File: src/rtl/riscv_v_pkg.sv
// riscv_v_pkg: shared widths, exe control bundle and sequencer state encoding
package riscv_v_pkg;
  localparam int RISCV_V_DATA_WIDTH = 128;
  localparam int RISCV_V_NUM_BYTES_DATA = 16;
  localparam int VDATA_W = RISCV_V_DATA_WIDTH + RISCV_V_NUM_BYTES_DATA;
  localparam int NUM_BYTES = RISCV_V_NUM_BYTES_DATA;
  localparam int VRES_W = VDATA_W - NUM_BYTES;
  localparam int MUL_LAT_DEF = 3;
  typedef struct packed {
    logic [1:0]  osize;
    logic [7:0]  opcode;
    logic [5:0]  len;
    logic [15:0] imm;
    logic        is_signed;
    logic        is_sat;
    logic        is_mask;
    logic        is_red;
    logic        is_v2i;
    logic        is_mul;
    logic        is_widen;
    logic        is_narrow;
    logic [7:0]  rsvd;
  } exe_ctrl_t;
  localparam int CTRL_W = $bits(exe_ctrl_t);
  typedef enum logic [1:0] {IDLE, EXEC, WB} exe_state_e;
  function automatic int cnt_w(input int lat);
    return (lat > 1) ? $clog2(lat) : 1;
  endfunction
endpackage

File: src/rtl/riscv_v_exe_ctrl_if.sv
// riscv_v_exe_ctrl_if: decode, ALU and writeback signals of the vector exe sequencer
interface riscv_v_exe_ctrl_if;
  import riscv_v_pkg::*;
  logic                 id_valid;
  logic                 id_ready;
  logic [CTRL_W-1:0]    id_ctrl;
  logic                 id_is_mul;
  logic                 id_is_v2i;
  logic [VDATA_W-1:0]   id_srca;
  logic [VDATA_W-1:0]   id_srcb;
  logic [NUM_BYTES-1:0] id_mask;
  logic [4:0]           id_dst;
  logic                 flush;
  logic [CTRL_W-1:0]    alu_ctrl;
  logic [VDATA_W-1:0]   alu_srca;
  logic [VDATA_W-1:0]   alu_srcb;
  logic [NUM_BYTES-1:0] alu_mask;
  logic [VRES_W-1:0]    alu_vec_result;
  logic [31:0]          alu_int_result;
  logic                 wb_vec_valid;
  logic                 wb_vec_ready;
  logic [VRES_W-1:0]    wb_vec_data;
  logic                 wb_int_valid;
  logic                 wb_int_ready;
  logic [31:0]          wb_int_data;
  logic [4:0]           wb_dst;
  logic                 busy;
  modport slave (
    input  id_valid, id_ctrl, id_is_mul, id_is_v2i, id_srca, id_srcb, id_mask, id_dst, flush,
    input  alu_vec_result, alu_int_result, wb_vec_ready, wb_int_ready,
    output id_ready, alu_ctrl, alu_srca, alu_srcb, alu_mask,
    output wb_vec_valid, wb_vec_data, wb_int_valid, wb_int_data, wb_dst, busy
  );
  modport master (
    output id_valid, id_ctrl, id_is_mul, id_is_v2i, id_srca, id_srcb, id_mask, id_dst, flush,
    output alu_vec_result, alu_int_result, wb_vec_ready, wb_int_ready,
    input  id_ready, alu_ctrl, alu_srca, alu_srcb, alu_mask,
    input  wb_vec_valid, wb_vec_data, wb_int_valid, wb_int_data, wb_dst, busy
  );
endinterface

File: src/rtl/riscv_v_exe_ctrl.sv
// riscv_v_exe_ctrl: single-issue vector exe sequencer with multi-cycle multiply and held writeback
module riscv_v_exe_ctrl
  import riscv_v_pkg::*;
#(
  parameter int MUL_LAT = MUL_LAT_DEF
) (
  input logic               clk,
  input logic               rst,
  riscv_v_exe_ctrl_if.slave bus
);
  localparam int CNT_W = cnt_w(MUL_LAT);
  exe_state_e           state_q, state_d;
  logic [CNT_W-1:0]     cnt_q, cnt_d;
  logic [CTRL_W-1:0]    ctrl_q;
  logic [VDATA_W-1:0]   srca_q, srcb_q;
  logic [NUM_BYTES-1:0] mask_q;
  logic [4:0]           dst_q;
  logic                 v2i_q;
  logic                 vec_vld_q, vec_vld_d, int_vld_q, int_vld_d;
  logic [VRES_W-1:0]    vec_data_q;
  logic [31:0]          int_data_q;
  logic                 accept, capture, done;
  assign bus.id_ready = (state_q == IDLE) & ~bus.flush & ~rst;
  assign accept = bus.id_valid & bus.id_ready;
  assign capture = (state_q == EXEC) & (cnt_q == '0) & ~bus.flush;
  assign done = (vec_vld_q & bus.wb_vec_ready) | (int_vld_q & bus.wb_int_ready);
  assign bus.alu_ctrl = ctrl_q;
  assign bus.alu_srca = srca_q;
  assign bus.alu_srcb = srcb_q;
  assign bus.alu_mask = mask_q;
  assign bus.wb_vec_valid = vec_vld_q;
  assign bus.wb_vec_data = vec_data_q;
  assign bus.wb_int_valid = int_vld_q;
  assign bus.wb_int_data = int_data_q;
  assign bus.wb_dst = dst_q;
  assign bus.busy = state_q != IDLE;
  // next state: flush returns to IDLE from anywhere and drops any pending result
  always_comb begin
    state_d = state_q;
    cnt_d = cnt_q;
    vec_vld_d = vec_vld_q;
    int_vld_d = int_vld_q;
    if (bus.flush) begin
      state_d = IDLE;
      cnt_d = '0;
      vec_vld_d = 1'b0;
      int_vld_d = 1'b0;
    end else begin
      case (state_q)
        IDLE: if (accept) begin
          state_d = EXEC;
          cnt_d = bus.id_is_mul ? CNT_W'(MUL_LAT - 1) : '0;
        end
        EXEC: if (cnt_q == '0) begin
          state_d = WB;
          vec_vld_d = ~v2i_q;
          int_vld_d = v2i_q;
        end else begin
          cnt_d = cnt_q - CNT_W'(1);
        end
        WB: if (done) begin
          state_d = IDLE;
          vec_vld_d = 1'b0;
          int_vld_d = 1'b0;
        end
        default: state_d = IDLE;
      endcase
    end
  end
  // control state and writeback valids
  always_ff @(posedge clk) begin
    if (rst) begin
      state_q <= IDLE;
      cnt_q <= '0;
      vec_vld_q <= 1'b0;
      int_vld_q <= 1'b0;
    end else begin
      state_q <= state_d;
      cnt_q <= cnt_d;
      vec_vld_q <= vec_vld_d;
      int_vld_q <= int_vld_d;
    end
  end
  // operand registers load on accept and stay put until the next accept; result registers load at end of EXEC
  always_ff @(posedge clk) begin
    if (rst) begin
      ctrl_q <= '0;
      srca_q <= '0;
      srcb_q <= '0;
      mask_q <= '0;
      dst_q <= '0;
      v2i_q <= 1'b0;
      vec_data_q <= '0;
      int_data_q <= '0;
    end else begin
      if (accept) begin
        ctrl_q <= bus.id_ctrl;
        srca_q <= bus.id_srca;
        srcb_q <= bus.id_srcb;
        mask_q <= bus.id_mask;
        dst_q <= bus.id_dst;
        v2i_q <= bus.id_is_v2i;
      end
      if (capture) begin
        vec_data_q <= v2i_q ? vec_data_q : bus.alu_vec_result;
        int_data_q <= v2i_q ? bus.alu_int_result : int_data_q;
      end
    end
  end
endmodule

File: src/flat_wrapper.sv
// flat-port wrapper written by rule: the top's interface ports become plain ports
module riscv_v_exe_ctrl_flat import riscv_v_pkg::*;
#(
  parameter int MUL_LAT = MUL_LAT_DEF
)
  (clk, rst, bus_id_valid, bus_id_ctrl, bus_id_is_mul, bus_id_is_v2i, bus_id_srca, bus_id_srcb, bus_id_mask, bus_id_dst, bus_flush, bus_alu_vec_result, bus_alu_int_result, bus_wb_vec_ready, bus_wb_int_ready, bus_id_ready, bus_alu_ctrl, bus_alu_srca, bus_alu_srcb, bus_alu_mask, bus_wb_vec_valid, bus_wb_vec_data, bus_wb_int_valid, bus_wb_int_data, bus_wb_dst, bus_busy);
  riscv_v_exe_ctrl_if bus_i ();
  input logic clk;
  input logic rst;
  input wire logic [$bits(bus_i.id_valid)-1:0] bus_id_valid;
  input wire logic [$bits(bus_i.id_ctrl)-1:0] bus_id_ctrl;
  input wire logic [$bits(bus_i.id_is_mul)-1:0] bus_id_is_mul;
  input wire logic [$bits(bus_i.id_is_v2i)-1:0] bus_id_is_v2i;
  input wire logic [$bits(bus_i.id_srca)-1:0] bus_id_srca;
  input wire logic [$bits(bus_i.id_srcb)-1:0] bus_id_srcb;
  input wire logic [$bits(bus_i.id_mask)-1:0] bus_id_mask;
  input wire logic [$bits(bus_i.id_dst)-1:0] bus_id_dst;
  input wire logic [$bits(bus_i.flush)-1:0] bus_flush;
  input wire logic [$bits(bus_i.alu_vec_result)-1:0] bus_alu_vec_result;
  input wire logic [$bits(bus_i.alu_int_result)-1:0] bus_alu_int_result;
  input wire logic [$bits(bus_i.wb_vec_ready)-1:0] bus_wb_vec_ready;
  input wire logic [$bits(bus_i.wb_int_ready)-1:0] bus_wb_int_ready;
  output wire logic [$bits(bus_i.id_ready)-1:0] bus_id_ready;
  output wire logic [$bits(bus_i.alu_ctrl)-1:0] bus_alu_ctrl;
  output wire logic [$bits(bus_i.alu_srca)-1:0] bus_alu_srca;
  output wire logic [$bits(bus_i.alu_srcb)-1:0] bus_alu_srcb;
  output wire logic [$bits(bus_i.alu_mask)-1:0] bus_alu_mask;
  output wire logic [$bits(bus_i.wb_vec_valid)-1:0] bus_wb_vec_valid;
  output wire logic [$bits(bus_i.wb_vec_data)-1:0] bus_wb_vec_data;
  output wire logic [$bits(bus_i.wb_int_valid)-1:0] bus_wb_int_valid;
  output wire logic [$bits(bus_i.wb_int_data)-1:0] bus_wb_int_data;
  output wire logic [$bits(bus_i.wb_dst)-1:0] bus_wb_dst;
  output wire logic [$bits(bus_i.busy)-1:0] bus_busy;
  assign bus_i.id_valid = bus_id_valid;
  assign bus_i.id_ctrl = bus_id_ctrl;
  assign bus_i.id_is_mul = bus_id_is_mul;
  assign bus_i.id_is_v2i = bus_id_is_v2i;
  assign bus_i.id_srca = bus_id_srca;
  assign bus_i.id_srcb = bus_id_srcb;
  assign bus_i.id_mask = bus_id_mask;
  assign bus_i.id_dst = bus_id_dst;
  assign bus_i.flush = bus_flush;
  assign bus_i.alu_vec_result = bus_alu_vec_result;
  assign bus_i.alu_int_result = bus_alu_int_result;
  assign bus_i.wb_vec_ready = bus_wb_vec_ready;
  assign bus_i.wb_int_ready = bus_wb_int_ready;
  assign bus_id_ready = bus_i.id_ready;
  assign bus_alu_ctrl = bus_i.alu_ctrl;
  assign bus_alu_srca = bus_i.alu_srca;
  assign bus_alu_srcb = bus_i.alu_srcb;
  assign bus_alu_mask = bus_i.alu_mask;
  assign bus_wb_vec_valid = bus_i.wb_vec_valid;
  assign bus_wb_vec_data = bus_i.wb_vec_data;
  assign bus_wb_int_valid = bus_i.wb_int_valid;
  assign bus_wb_int_data = bus_i.wb_int_data;
  assign bus_wb_dst = bus_i.wb_dst;
  assign bus_busy = bus_i.busy;
  riscv_v_exe_ctrl #(.MUL_LAT(MUL_LAT)) u_core (.clk(clk), .rst(rst), .bus(bus_i));
endmodule
File: config.mk
export PLATFORM = ihp-sg13g2
export DESIGN_NAME = riscv_v_exe_ctrl_flat
export DESIGN_NICKNAME = d
export VERILOG_FILES = /design/src/rtl/riscv_v_pkg.sv /design/src/rtl/riscv_v_exe_ctrl_if.sv /design/src/rtl/riscv_v_exe_ctrl.sv /design/src/flat_wrapper.sv
export SDC_FILE = /design/constraint.sdc
export NUM_CORES = 1
export LEC_CHECK = 0
export BUFFER_PORTS_ARGS = -buffer_cell sg13g2_buf_4
export CAP_MARGIN = 10
export CORE_AREA = 25 25 331 334
export DETAILED_ROUTE_END_ITERATION = 16
export DIE_AREA = 0 0 356 359
export PLACE_DENSITY_LB_ADDON = 0.3
export SLEW_MARGIN = 20
export SYNTH_ARGS = -nofsm -noshare
export SYNTH_HDL_FRONTEND = slang
export SYNTH_SLANG_ARGS = --single-unit
File: constraint.sdc
create_clock -name clk -period 1.81 [get_ports clk]
set_clock_uncertainty 0.15 [all_clocks]
set_input_delay 0.181 -clock clk [delete_from_list [all_inputs] [get_ports clk]]
set_output_delay 0.181 -clock clk [all_outputs]
set_load 0.02 [all_outputs]
File: ihp-sg13g2_excerpts/config.mk
# Some lines of ihp-sg13g2/config.mk
# The design's config.mk overrides what is set with ?=.
export DONT_USE_CELLS += \
sg13g2_lgcp_1 \
sg13g2_sighold \
sg13g2_slgcp_1 \
sg13g2_dfrbp_2
export MIN_ROUTING_LAYER    ?= Metal2
export MAX_ROUTING_LAYER    ?= Metal5
File: ihp-sg13g2_excerpts/tech.lef
# Some lines of ihp-sg13g2/lef/sg13g2_tech.lef
LAYER Metal1
  TYPE ROUTING ;
  DIRECTION HORIZONTAL ;
  PITCH 0.42 ;
  WIDTH 0.16 ;
END Metal1
LAYER Metal2
  TYPE ROUTING ;
  DIRECTION VERTICAL ;
  PITCH 0.48 ;
  WIDTH 0.20 ;
END Metal2
LAYER Metal3
  TYPE ROUTING ;
  DIRECTION HORIZONTAL ;
  PITCH 0.42 ;
  WIDTH 0.20 ;
END Metal3
LAYER Metal4
  TYPE ROUTING ;
  DIRECTION VERTICAL ;
  PITCH 0.48 ;
  WIDTH 0.20 ;
END Metal4
LAYER Metal5
  TYPE ROUTING ;
  DIRECTION HORIZONTAL ;
  PITCH 0.42 ;
  WIDTH 0.20 ;
END Metal5
# Some lines of ihp-sg13g2/lef/sg13g2_stdcell.lef
SITE CoreSite
  CLASS CORE ;
  SIZE 0.48 BY 3.78 ;
END CoreSite
File: ihp-sg13g2_excerpts/setRC.tcl
# Some lines of ihp-sg13g2/setRC.tcl
# Resistance in kohm and capacitance in pF, per um of wire. Final timing uses extracted values instead.
set_layer_rc -layer Metal2 -resistance 2.53519E-03 -capacitance 1.69121E-04
set_layer_rc -layer Metal3 -resistance 1.54329E-03 -capacitance 1.82832E-04
set_layer_rc -layer Metal4 -resistance 6.31424E-04 -capacitance 1.66454E-04
set_layer_rc -layer Metal5 -resistance 6.84051E-04 -capacitance 8.57431E-05
set_wire_rc -signal -resistance 2.07259E-03 -capacitance 1.73072E-04
set_wire_rc -clock -resistance 2.48603E-03 -capacitance 1.44812E-04
File: ihp-sg13g2_excerpts/cells.lib
/* An excerpt, not the whole library; the values are those that the flow read. It holds, for a
   selection of cell families, the type with the most instances after synthesis. It also covers part
   of the worst setup path after synthesis. Delay tables are given for some arcs of that path. The
   other tables are samples, cut to their first index points. Everything else is left out. */
/* ihp-sg13g2/lib/sg13g2_stdcell_typ_1p20V_25C.lib */
library (sg13g2_stdcell_typ_1p20V_25C) {
  delay_model : table_lookup;
  capacitive_load_unit (1,pf);
  leakage_power_unit : "1pW";
  time_unit : "1ns";
  voltage_unit : "1V";
  input_threshold_pct_fall : 50;
  input_threshold_pct_rise : 50;
  nom_temperature : 25;
  nom_voltage : 1.2;
  output_threshold_pct_fall : 50;
  output_threshold_pct_rise : 50;
  slew_lower_threshold_pct_fall : 20;
  slew_lower_threshold_pct_rise : 20;
  slew_upper_threshold_pct_fall : 80;
  slew_upper_threshold_pct_rise : 80;
  operating_conditions (sg13g2_stdcell_typ_1p20V_25C) {
    process : 1;
    temperature : 25;
    voltage : 1.2;
  }
  lu_table_template (TIMING_DELAY_7x7ds1) {
    variable_1 : input_net_transition;
    variable_2 : total_output_net_capacitance;
  }
  power_lut_template (passive_POWER_7x1ds1) {
    variable_1 : input_transition_time;
  }
  cell (sg13g2_a21oi_2) {
    area : 14.5152;
    cell_leakage_power : 228.946;
    pin (Y) {
      direction : "output";
      function : "!((A1*A2)+B1)";
    }
    pin (A1) {
      direction : "input";
      capacitance : 0.00581304;
    }
    pin (A2) {
      direction : "input";
      capacitance : 0.00608028;
    }
    pin (B1) {
      direction : "input";
      capacitance : 0.00564011;
    }
  }
  cell (sg13g2_buf_4) {
    area : 14.5152;
    cell_leakage_power : 337.354;
    pin (X) {
      direction : "output";
      function : "A";
    }
    pin (A) {
      direction : "input";
      capacitance : 0.00370215;
    }
  }
  cell (sg13g2_dfrbpq_1) {
    area : 48.9888;
    cell_leakage_power : 510.516;
    pin (Q) {
      direction : "output";
      function : "IQ";
    }
    pin (CLK) {
      direction : "input";
      capacitance : 0.00276968;
      internal_power () {
        rise_power (passive_POWER_7x1ds1) {
          index_1 ("0.0186, 0.0966, 0.174");
          values ( \
            "0.0110468, 0.0106605, 0.0106869" \
          );
        }
      }
    }
    pin (D) {
      direction : "input";
      capacitance : 0.00141962;
    }
    pin (RESET_B) {
      direction : "input";
      capacitance : 0.00508666;
    }
    ff (IQ,IQN) {
      clear : "RESET_B'";
      clocked_on : "CLK";
      next_state : "D";
    }
  }
  cell (sg13g2_nand2_1) {
    area : 7.2576;
    cell_leakage_power : 81.2456;
    pin (Y) {
      direction : "output";
      function : "!(A*B)";
    }
    pin (A) {
      direction : "input";
      capacitance : 0.00288593;
    }
    pin (B) {
      direction : "input";
      capacitance : 0.00297812;
    }
  }
  cell (sg13g2_nand2_2) {
    area : 10.8864;
    pin (Y) {
      direction : "output";
      function : "!(A*B)";
      timing () {
        related_pin : "B";
        timing_sense : negative_unate;
        timing_type : combinational;
        cell_fall (TIMING_DELAY_7x7ds1) {
          index_1 ("0.0186, 0.0966, 0.174, 0.3294, 0.6408, 1.263, 2.5074");
          index_2 ("0.001, 0.0468, 0.078, 0.1296, 0.216, 0.36, 0.6");
          values ( \
            "0.0335398, 0.133185, 0.199677, 0.309473, 0.493418, 0.799786, 1.31017", \
            "0.0573555, 0.170153, 0.237361, 0.347459, 0.53152, 0.838136, 1.34871", \
            "0.0707263, 0.201703, 0.271956, 0.383336, 0.567648, 0.874229, 1.38559", \
            "0.0874377, 0.253501, 0.332187, 0.450887, 0.638709, 0.946017, 1.45676", \
            "0.109149, 0.33448, 0.431088, 0.567201, 0.771483, 1.08904, 1.60204", \
            "0.141235, 0.454795, 0.580609, 0.752435, 0.993675, 1.34648, 1.8855", \
            "0.190172, 0.620193, 0.797667, 1.02807, 1.33693, 1.76615, 2.37824" \
          );
        }
      }
    }
    pin (A) {
      direction : "input";
      capacitance : 0.00559162;
    }
    pin (B) {
      direction : "input";
      capacitance : 0.00571313;
    }
  }
  cell (sg13g2_nor2_1) {
    area : 7.2576;
    cell_leakage_power : 82.9235;
    pin (Y) {
      direction : "output";
      function : "!(A+B)";
    }
    pin (A) {
      direction : "input";
      capacitance : 0.00304068;
    }
    pin (B) {
      direction : "input";
      capacitance : 0.00291906;
    }
  }
  cell (sg13g2_nor4_2) {
    area : 21.7728;
    pin (Y) {
      direction : "output";
      function : "!(A+B+C+D)";
      timing () {
        related_pin : "C";
        timing_sense : negative_unate;
        timing_type : combinational;
        cell_rise (TIMING_DELAY_7x7ds1) {
          index_1 ("0.0186, 0.0966, 0.174, 0.3294, 0.6408, 1.263, 2.5074");
          index_2 ("0.001, 0.0468, 0.078, 0.1296, 0.216, 0.36, 0.6");
          values ( \
            "0.0914896, 0.366506, 0.550948, 0.855455, 1.36546, 2.2153, 3.6316", \
            "0.115165, 0.392629, 0.577629, 0.883228, 1.39341, 2.24354, 3.6603", \
            "0.13108, 0.416917, 0.602156, 0.908036, 1.41844, 2.26848, 3.6865", \
            "0.153907, 0.466131, 0.653109, 0.959166, 1.47017, 2.32141, 3.73868", \
            "0.184139, 0.555214, 0.753106, 1.06475, 1.57717, 2.42881, 3.84633", \
            "0.230443, 0.693614, 0.92144, 1.25852, 1.78741, 2.64101, 4.05772", \
            "0.308915, 0.898428, 1.17894, 1.57503, 2.16212, 3.05847, 4.48963" \
          );
        }
      }
    }
    pin (A) {
      direction : "input";
      capacitance : 0.00575888;
    }
    pin (B) {
      direction : "input";
      capacitance : 0.00571716;
    }
    pin (C) {
      direction : "input";
      capacitance : 0.00567206;
    }
    pin (D) {
      direction : "input";
      capacitance : 0.00553397;
    }
  }
}
The excerpt's cells in the synthesized netlist

Instances and area:

| cell type        | count | area of all instances (um^2) |
|---|---|---|
| nand2_1          | 708   | 5,138.4 |
| dfrbpq_1         | 524   | 25,670.1 |
| nand2_2          | 330   | 3,592.5 |
| a21oi_2          | 324   | 4,702.9 |
| buf_4            | 62    | 899.9 |
| nor2_1           | 4     | 29.0 |
| nor4_2           | 3     | 65.3 |
| other types (18) | 338   | 4,390.8 |
| total            | 2,293 | 44,489.1 |

Worst setup path after synthesis, arc by arc

OpenSTA, ideal clock, no wires.

Kind: input-to-reg
Input arrival: 0.1810 ns

Arc by arc:

| cell type | arc     | edge in and out | input slew (ns) | fanout | load (pF) | cell delay (ns) |
|---|---|---|---|---|---|---|
| buf_8     | A -> X  | fall -> fall    | 0.0000          | 6      | 0.0245    | 0.0624 |
| nor4_2    | C -> Y  | fall -> rise    | 0.0241          | 3      | 0.0257    | 0.2416 |
| and2_2    | B -> X  | rise -> rise    | 0.2729          | 1      | 0.0173    | 0.1976 |
| buf_16    | A -> X  | rise -> rise    | 0.0589          | 9      | 0.1043    | 0.0960 |
| buf_16    | A -> X  | rise -> rise    | 0.0411          | 10     | 0.1734    | 0.1011 |
| buf_16    | A -> X  | rise -> rise    | 0.0571          | 10     | 0.0595    | 0.0862 |
| nand2_2   | B -> Y  | rise -> fall    | 0.0303          | 1      | 0.0059    | 0.0479 |
| a21oi_2   | A1 -> Y | fall -> rise    | 0.0307          | 1      | 0.0014    | 0.0477 |

Arrival time: 1.0618 ns
Required time: 1.5317 ns
Path slack: 0.4700 ns

==> results.py <==
metrics = {
    "run_status": {
        "outcome": "finished with violations",
        "violations": "fanout limit, setup timing",
    },
    "die": {
        "start_util_pct": 47.6,
        "die_w_um": 356,
        "core_area_um2": 93500,
        "floorplan.die_area_um2": 128000,
        "die_h_um": 359,
        "taps": 0,
        "rows": 81,
        "io_pins": 1046,
    },
    "global_routing": {
        "grt_max_degree": 17,
        "grt_usage_pct": 18.8,
        "grt-ovfl-total": 0,
        "antenna_found_initial": 0,
        "grt_pass1_vias": 27200,
        "grt_pass1_wl_mm": 259,
    },
    "timing": {
        "fmax_ghz": 0.545,
        "fin_crit_ps": 1830,
        "drv_slew": 0,
        "tns_ps": -55.3,
        "setup_ws_ps": -24.6,
        "drv_fanout": 1,
        "rsz0062_at_grt": "yes",
        "slew_headroom_pct": 88.3,
        "finalSetupViolations": 3,
        "finalCritPeriodShare_pct": 101,
        "tightest_slew_ps": 294,
        "hold_violations": 0,
    },
    "critical_path": {
        "worstSetupStartpointType": "primary input",
        "path_cells": "dlygate4sd3_1 > buf_4 > buf_1 > buf_1 > buf_1 > buf_1 > buf_1 > a21oi_1",
        "cp_data_required_time_ps": 1870,
        "path_common_cell": "buf_1",
        "end_kind": "flop",
        "crit_arrival_ps": 1890,
        "crit_family": "buffers and inverters",
        "cp_slowest_cell": "dlygate4sd3_1",
        "slowest_delay_ps": 370,
        "crit_buf_inv": 7,
        "path_class": "primary input to flop",
        "path_max_fanout": 8,
    },
    "routing": {
        "ant_nets": 0,
        "drc": 0,
        "wl_metal2_mm": 89.1,
        "vias": 28100,
        "drt_iter0_markers": 3117,
        "wl_per_cell_um": 43.3,
        "via_per_inst": 6.11,
        "dr.pass1.iters": 5,
        "wl_metal4_mm": 18.4,
        "wl_metal3_mm": 89.4,
        "wirelength_mm": 199,
    },
    "clock_tree": {
        "cts_tree": "built",
        "cts_num_sinks": 524,
        "cts_made_buffers": 83,
        "cts_root_buf": "buf_16",
        "h-tree-depth": 4,
        "clk_pin_slew_ps": 30,
        "clockBufferDepth": 3,
        "clk_latency_ps": 340,
    },
    "final_layout": {
        "final_core_util_pct": 80.9,
        "nets": 5109,
        "antenna_cells": 0,
        "fillCellCount": 2734,
        "layout-drive-gt1-share_pct": 40.4,
        "area_growth_pct": 69.9,
        "final_cell_mix": "1059 x buf_4, 708 x nand2_1, 524 x dlygate4sd3_1, 524 x dfrbpq_1, 524 x tiehi",
        "final_area_um2": 75600,
        "layout_commonest_cell": "buf_4",
    },
    "power": {
        "vdd_drop_max_uv": 9990,
        "swShare_pct": 18.3,
        "p_comb_share_pct": 10.0,
        "p_leak_nw": 2070,
        "clock_power_share_pct": 38.1,
        "net-switching-power_mw": 5.68,
        "p_int_mw": 25.4,
        "p_seq_share_pct": 52.0,
        "fin_total_pwr_mw": 31.1,
        "power_density_nw_per_um2": 412,
    },
    "place": {
        "gp_congestion": 0.690,
        "dp_slack_ps": 146,
        "hpwl_mm": 125,
        "io_buffers": 1045,
        "placed_cell_area_um2": 62600,
    },
    "job": {
        "cap_violations": 0,
    },
    "synthesis": {
        "ys_types": 25,
        "synth_cells": 2293,
        "netlist_area_um2": 44500,
        "yosysTopAreaCellShare_pct": 57.7,
        "seq_area_frac_synth_pct": 57.7,
        "ys_top_cells_by_area": "dfrbpq_1 58%, nand2_1 12%, a21oi_2 11%",
        "yosys_warnings": 1,
        "synth.largest_area_cell": "dfrbpq_1",
        "postSynthAreaPerCell_um2": 19.4,
        "synth-seq-cells": 524,
    },
    "min_path": {
        "hp-class": "flop to flop",
    },
}
==> per-layer routing <==
| metal | GRT usage, % | part of all wire, % | vias up |
|---|---|---|---|
| Metal1 | - | - | 11900 |
| Metal4 | 1.58 | 9.3 | 131 |
| Metal2 | 43.8 | 45 | 13700 |
| Metal5 | 0.444 | 1.0 | - |
| Metal3 | 30.6 | 45 | 2272 |
==> cell families (layout without fill, tap and decap cells) <==
| kind of cell | Yosys count | after routing | share of synthesized area [%] |
|---|---|---|---|
| AND/OR/NAND/NOR | 1061 | 1061 | 20.2 |
| buffers and inverters | 180 | 1961 | 7.37 |
| flip-flops | 524 | 524 | 57.7 |
| AO/OA/AOI/OAI | 527 | 527 | 14.7 |
| other | 1 | 524 | 0.0163 |
==> area by class of cell <==
| type | instances | area [um^2] | area share [%] |
|---|---|---|---|
| clock buffers | 97 | 4400 | 5.82 |
| clock inverters | 1 | 10.9 | 0.0144 |
| inverters | 1 | 5.44 | 0.00720 |
| multi-input cells | 1588 | 15500 | 20.6 |
| flip-flops and latches | 524 | 25700 | 34.0 |
| tie cells | 524 | 3800 | 5.03 |
| repair buffers | 1862 | 26200 | 34.6 |
==> path summary, 6_finish.rpt <==
check,depth (start not counted),end,slack [ps],from
max reg2reg,7,u_core.bus.wb_vec_data[102],-20,u_core.state_q[1]
min reg2reg,2,u_core.bus.wb_vec_data[81],150,u_core.bus.wb_vec_data[81]
min,2,u_core.bus.wb_vec_data[81],150,u_core.bus.wb_vec_data[81]
max,8,u_core.bus.wb_vec_data[58],-20,rst
==> what timing repair did <==
item / in CTS / in global routing
hold endpoints to repair: 524 / 0
gates resized for setup: 0 / 6
endpoints found under the setup margin: 0 / 44
setup buffers: 0 / 2
hold buffers: 524 / 0
==> flip-flops by register name, summed over array words and instances, names as in the netlist <==
register	flops
u_core.bus.wb_vec_data	128
u_core.bus.alu_mask	16
u_core.bus.wb_int_data	32
u_core.bus.wb_dst	5
u_core.bus.alu_srca	144
u_core.v2i_q	1
u_core.cnt_q	2
u_core.bus.alu_ctrl	48
u_core.bus.wb_int_valid	1
u_core.state_q	2
u_core.bus.alu_srcb	144
u_core.bus.wb_vec_valid	1
==> power groups by stage <==
| stage | clock (mW) | sequential [mW] | combinational (mW) |
|---|---|---|---|
| final | 11.8 | 16.2 | 3.11 |
| after global routing | 12.2 | 16.2 | 3.21 |
| after CTS | 11.5 | 16.1 | 2.84 |
| after detailed placement | 0 | 16.3 | 2.04 |
| after global placement | 0 | 16.3 | 2.02 |
| after floorplan | 0 | 16.4 | 0.775 |
==> cell usage after synthesis, drive strengths merged <==
library cell	instances
a21oi	524
a22oi	1
and2	2
buf	179
dfrbpq	524
inv	1
nand2	1038
nand2b	1
nand3	3
nor2	4
nor2b	2
nor3	2
nor4	4
o21ai	2
or2	3
or4	2
tiehi	1
==> worst reg2reg max path: stages (launching register included) <==
cell and delay (ps):
dfrbpq_1 210, nand2b_2 190, nor4_2 270, buf_2 210
buf_2 170, buf_1 220, nand2_1 150, a21oi_1 140
==> stage by stage <==
stage	std cells	hold WS, ps
5_1_grt	4597	112
3_5_place_dp	3973	143
2_1_floorplan	2816	130
3_3_place_gp	3973	137
6_report	4597	152
4_1_cts	4595	110
No activity file was read; power rests on OpenSTA's default activity.
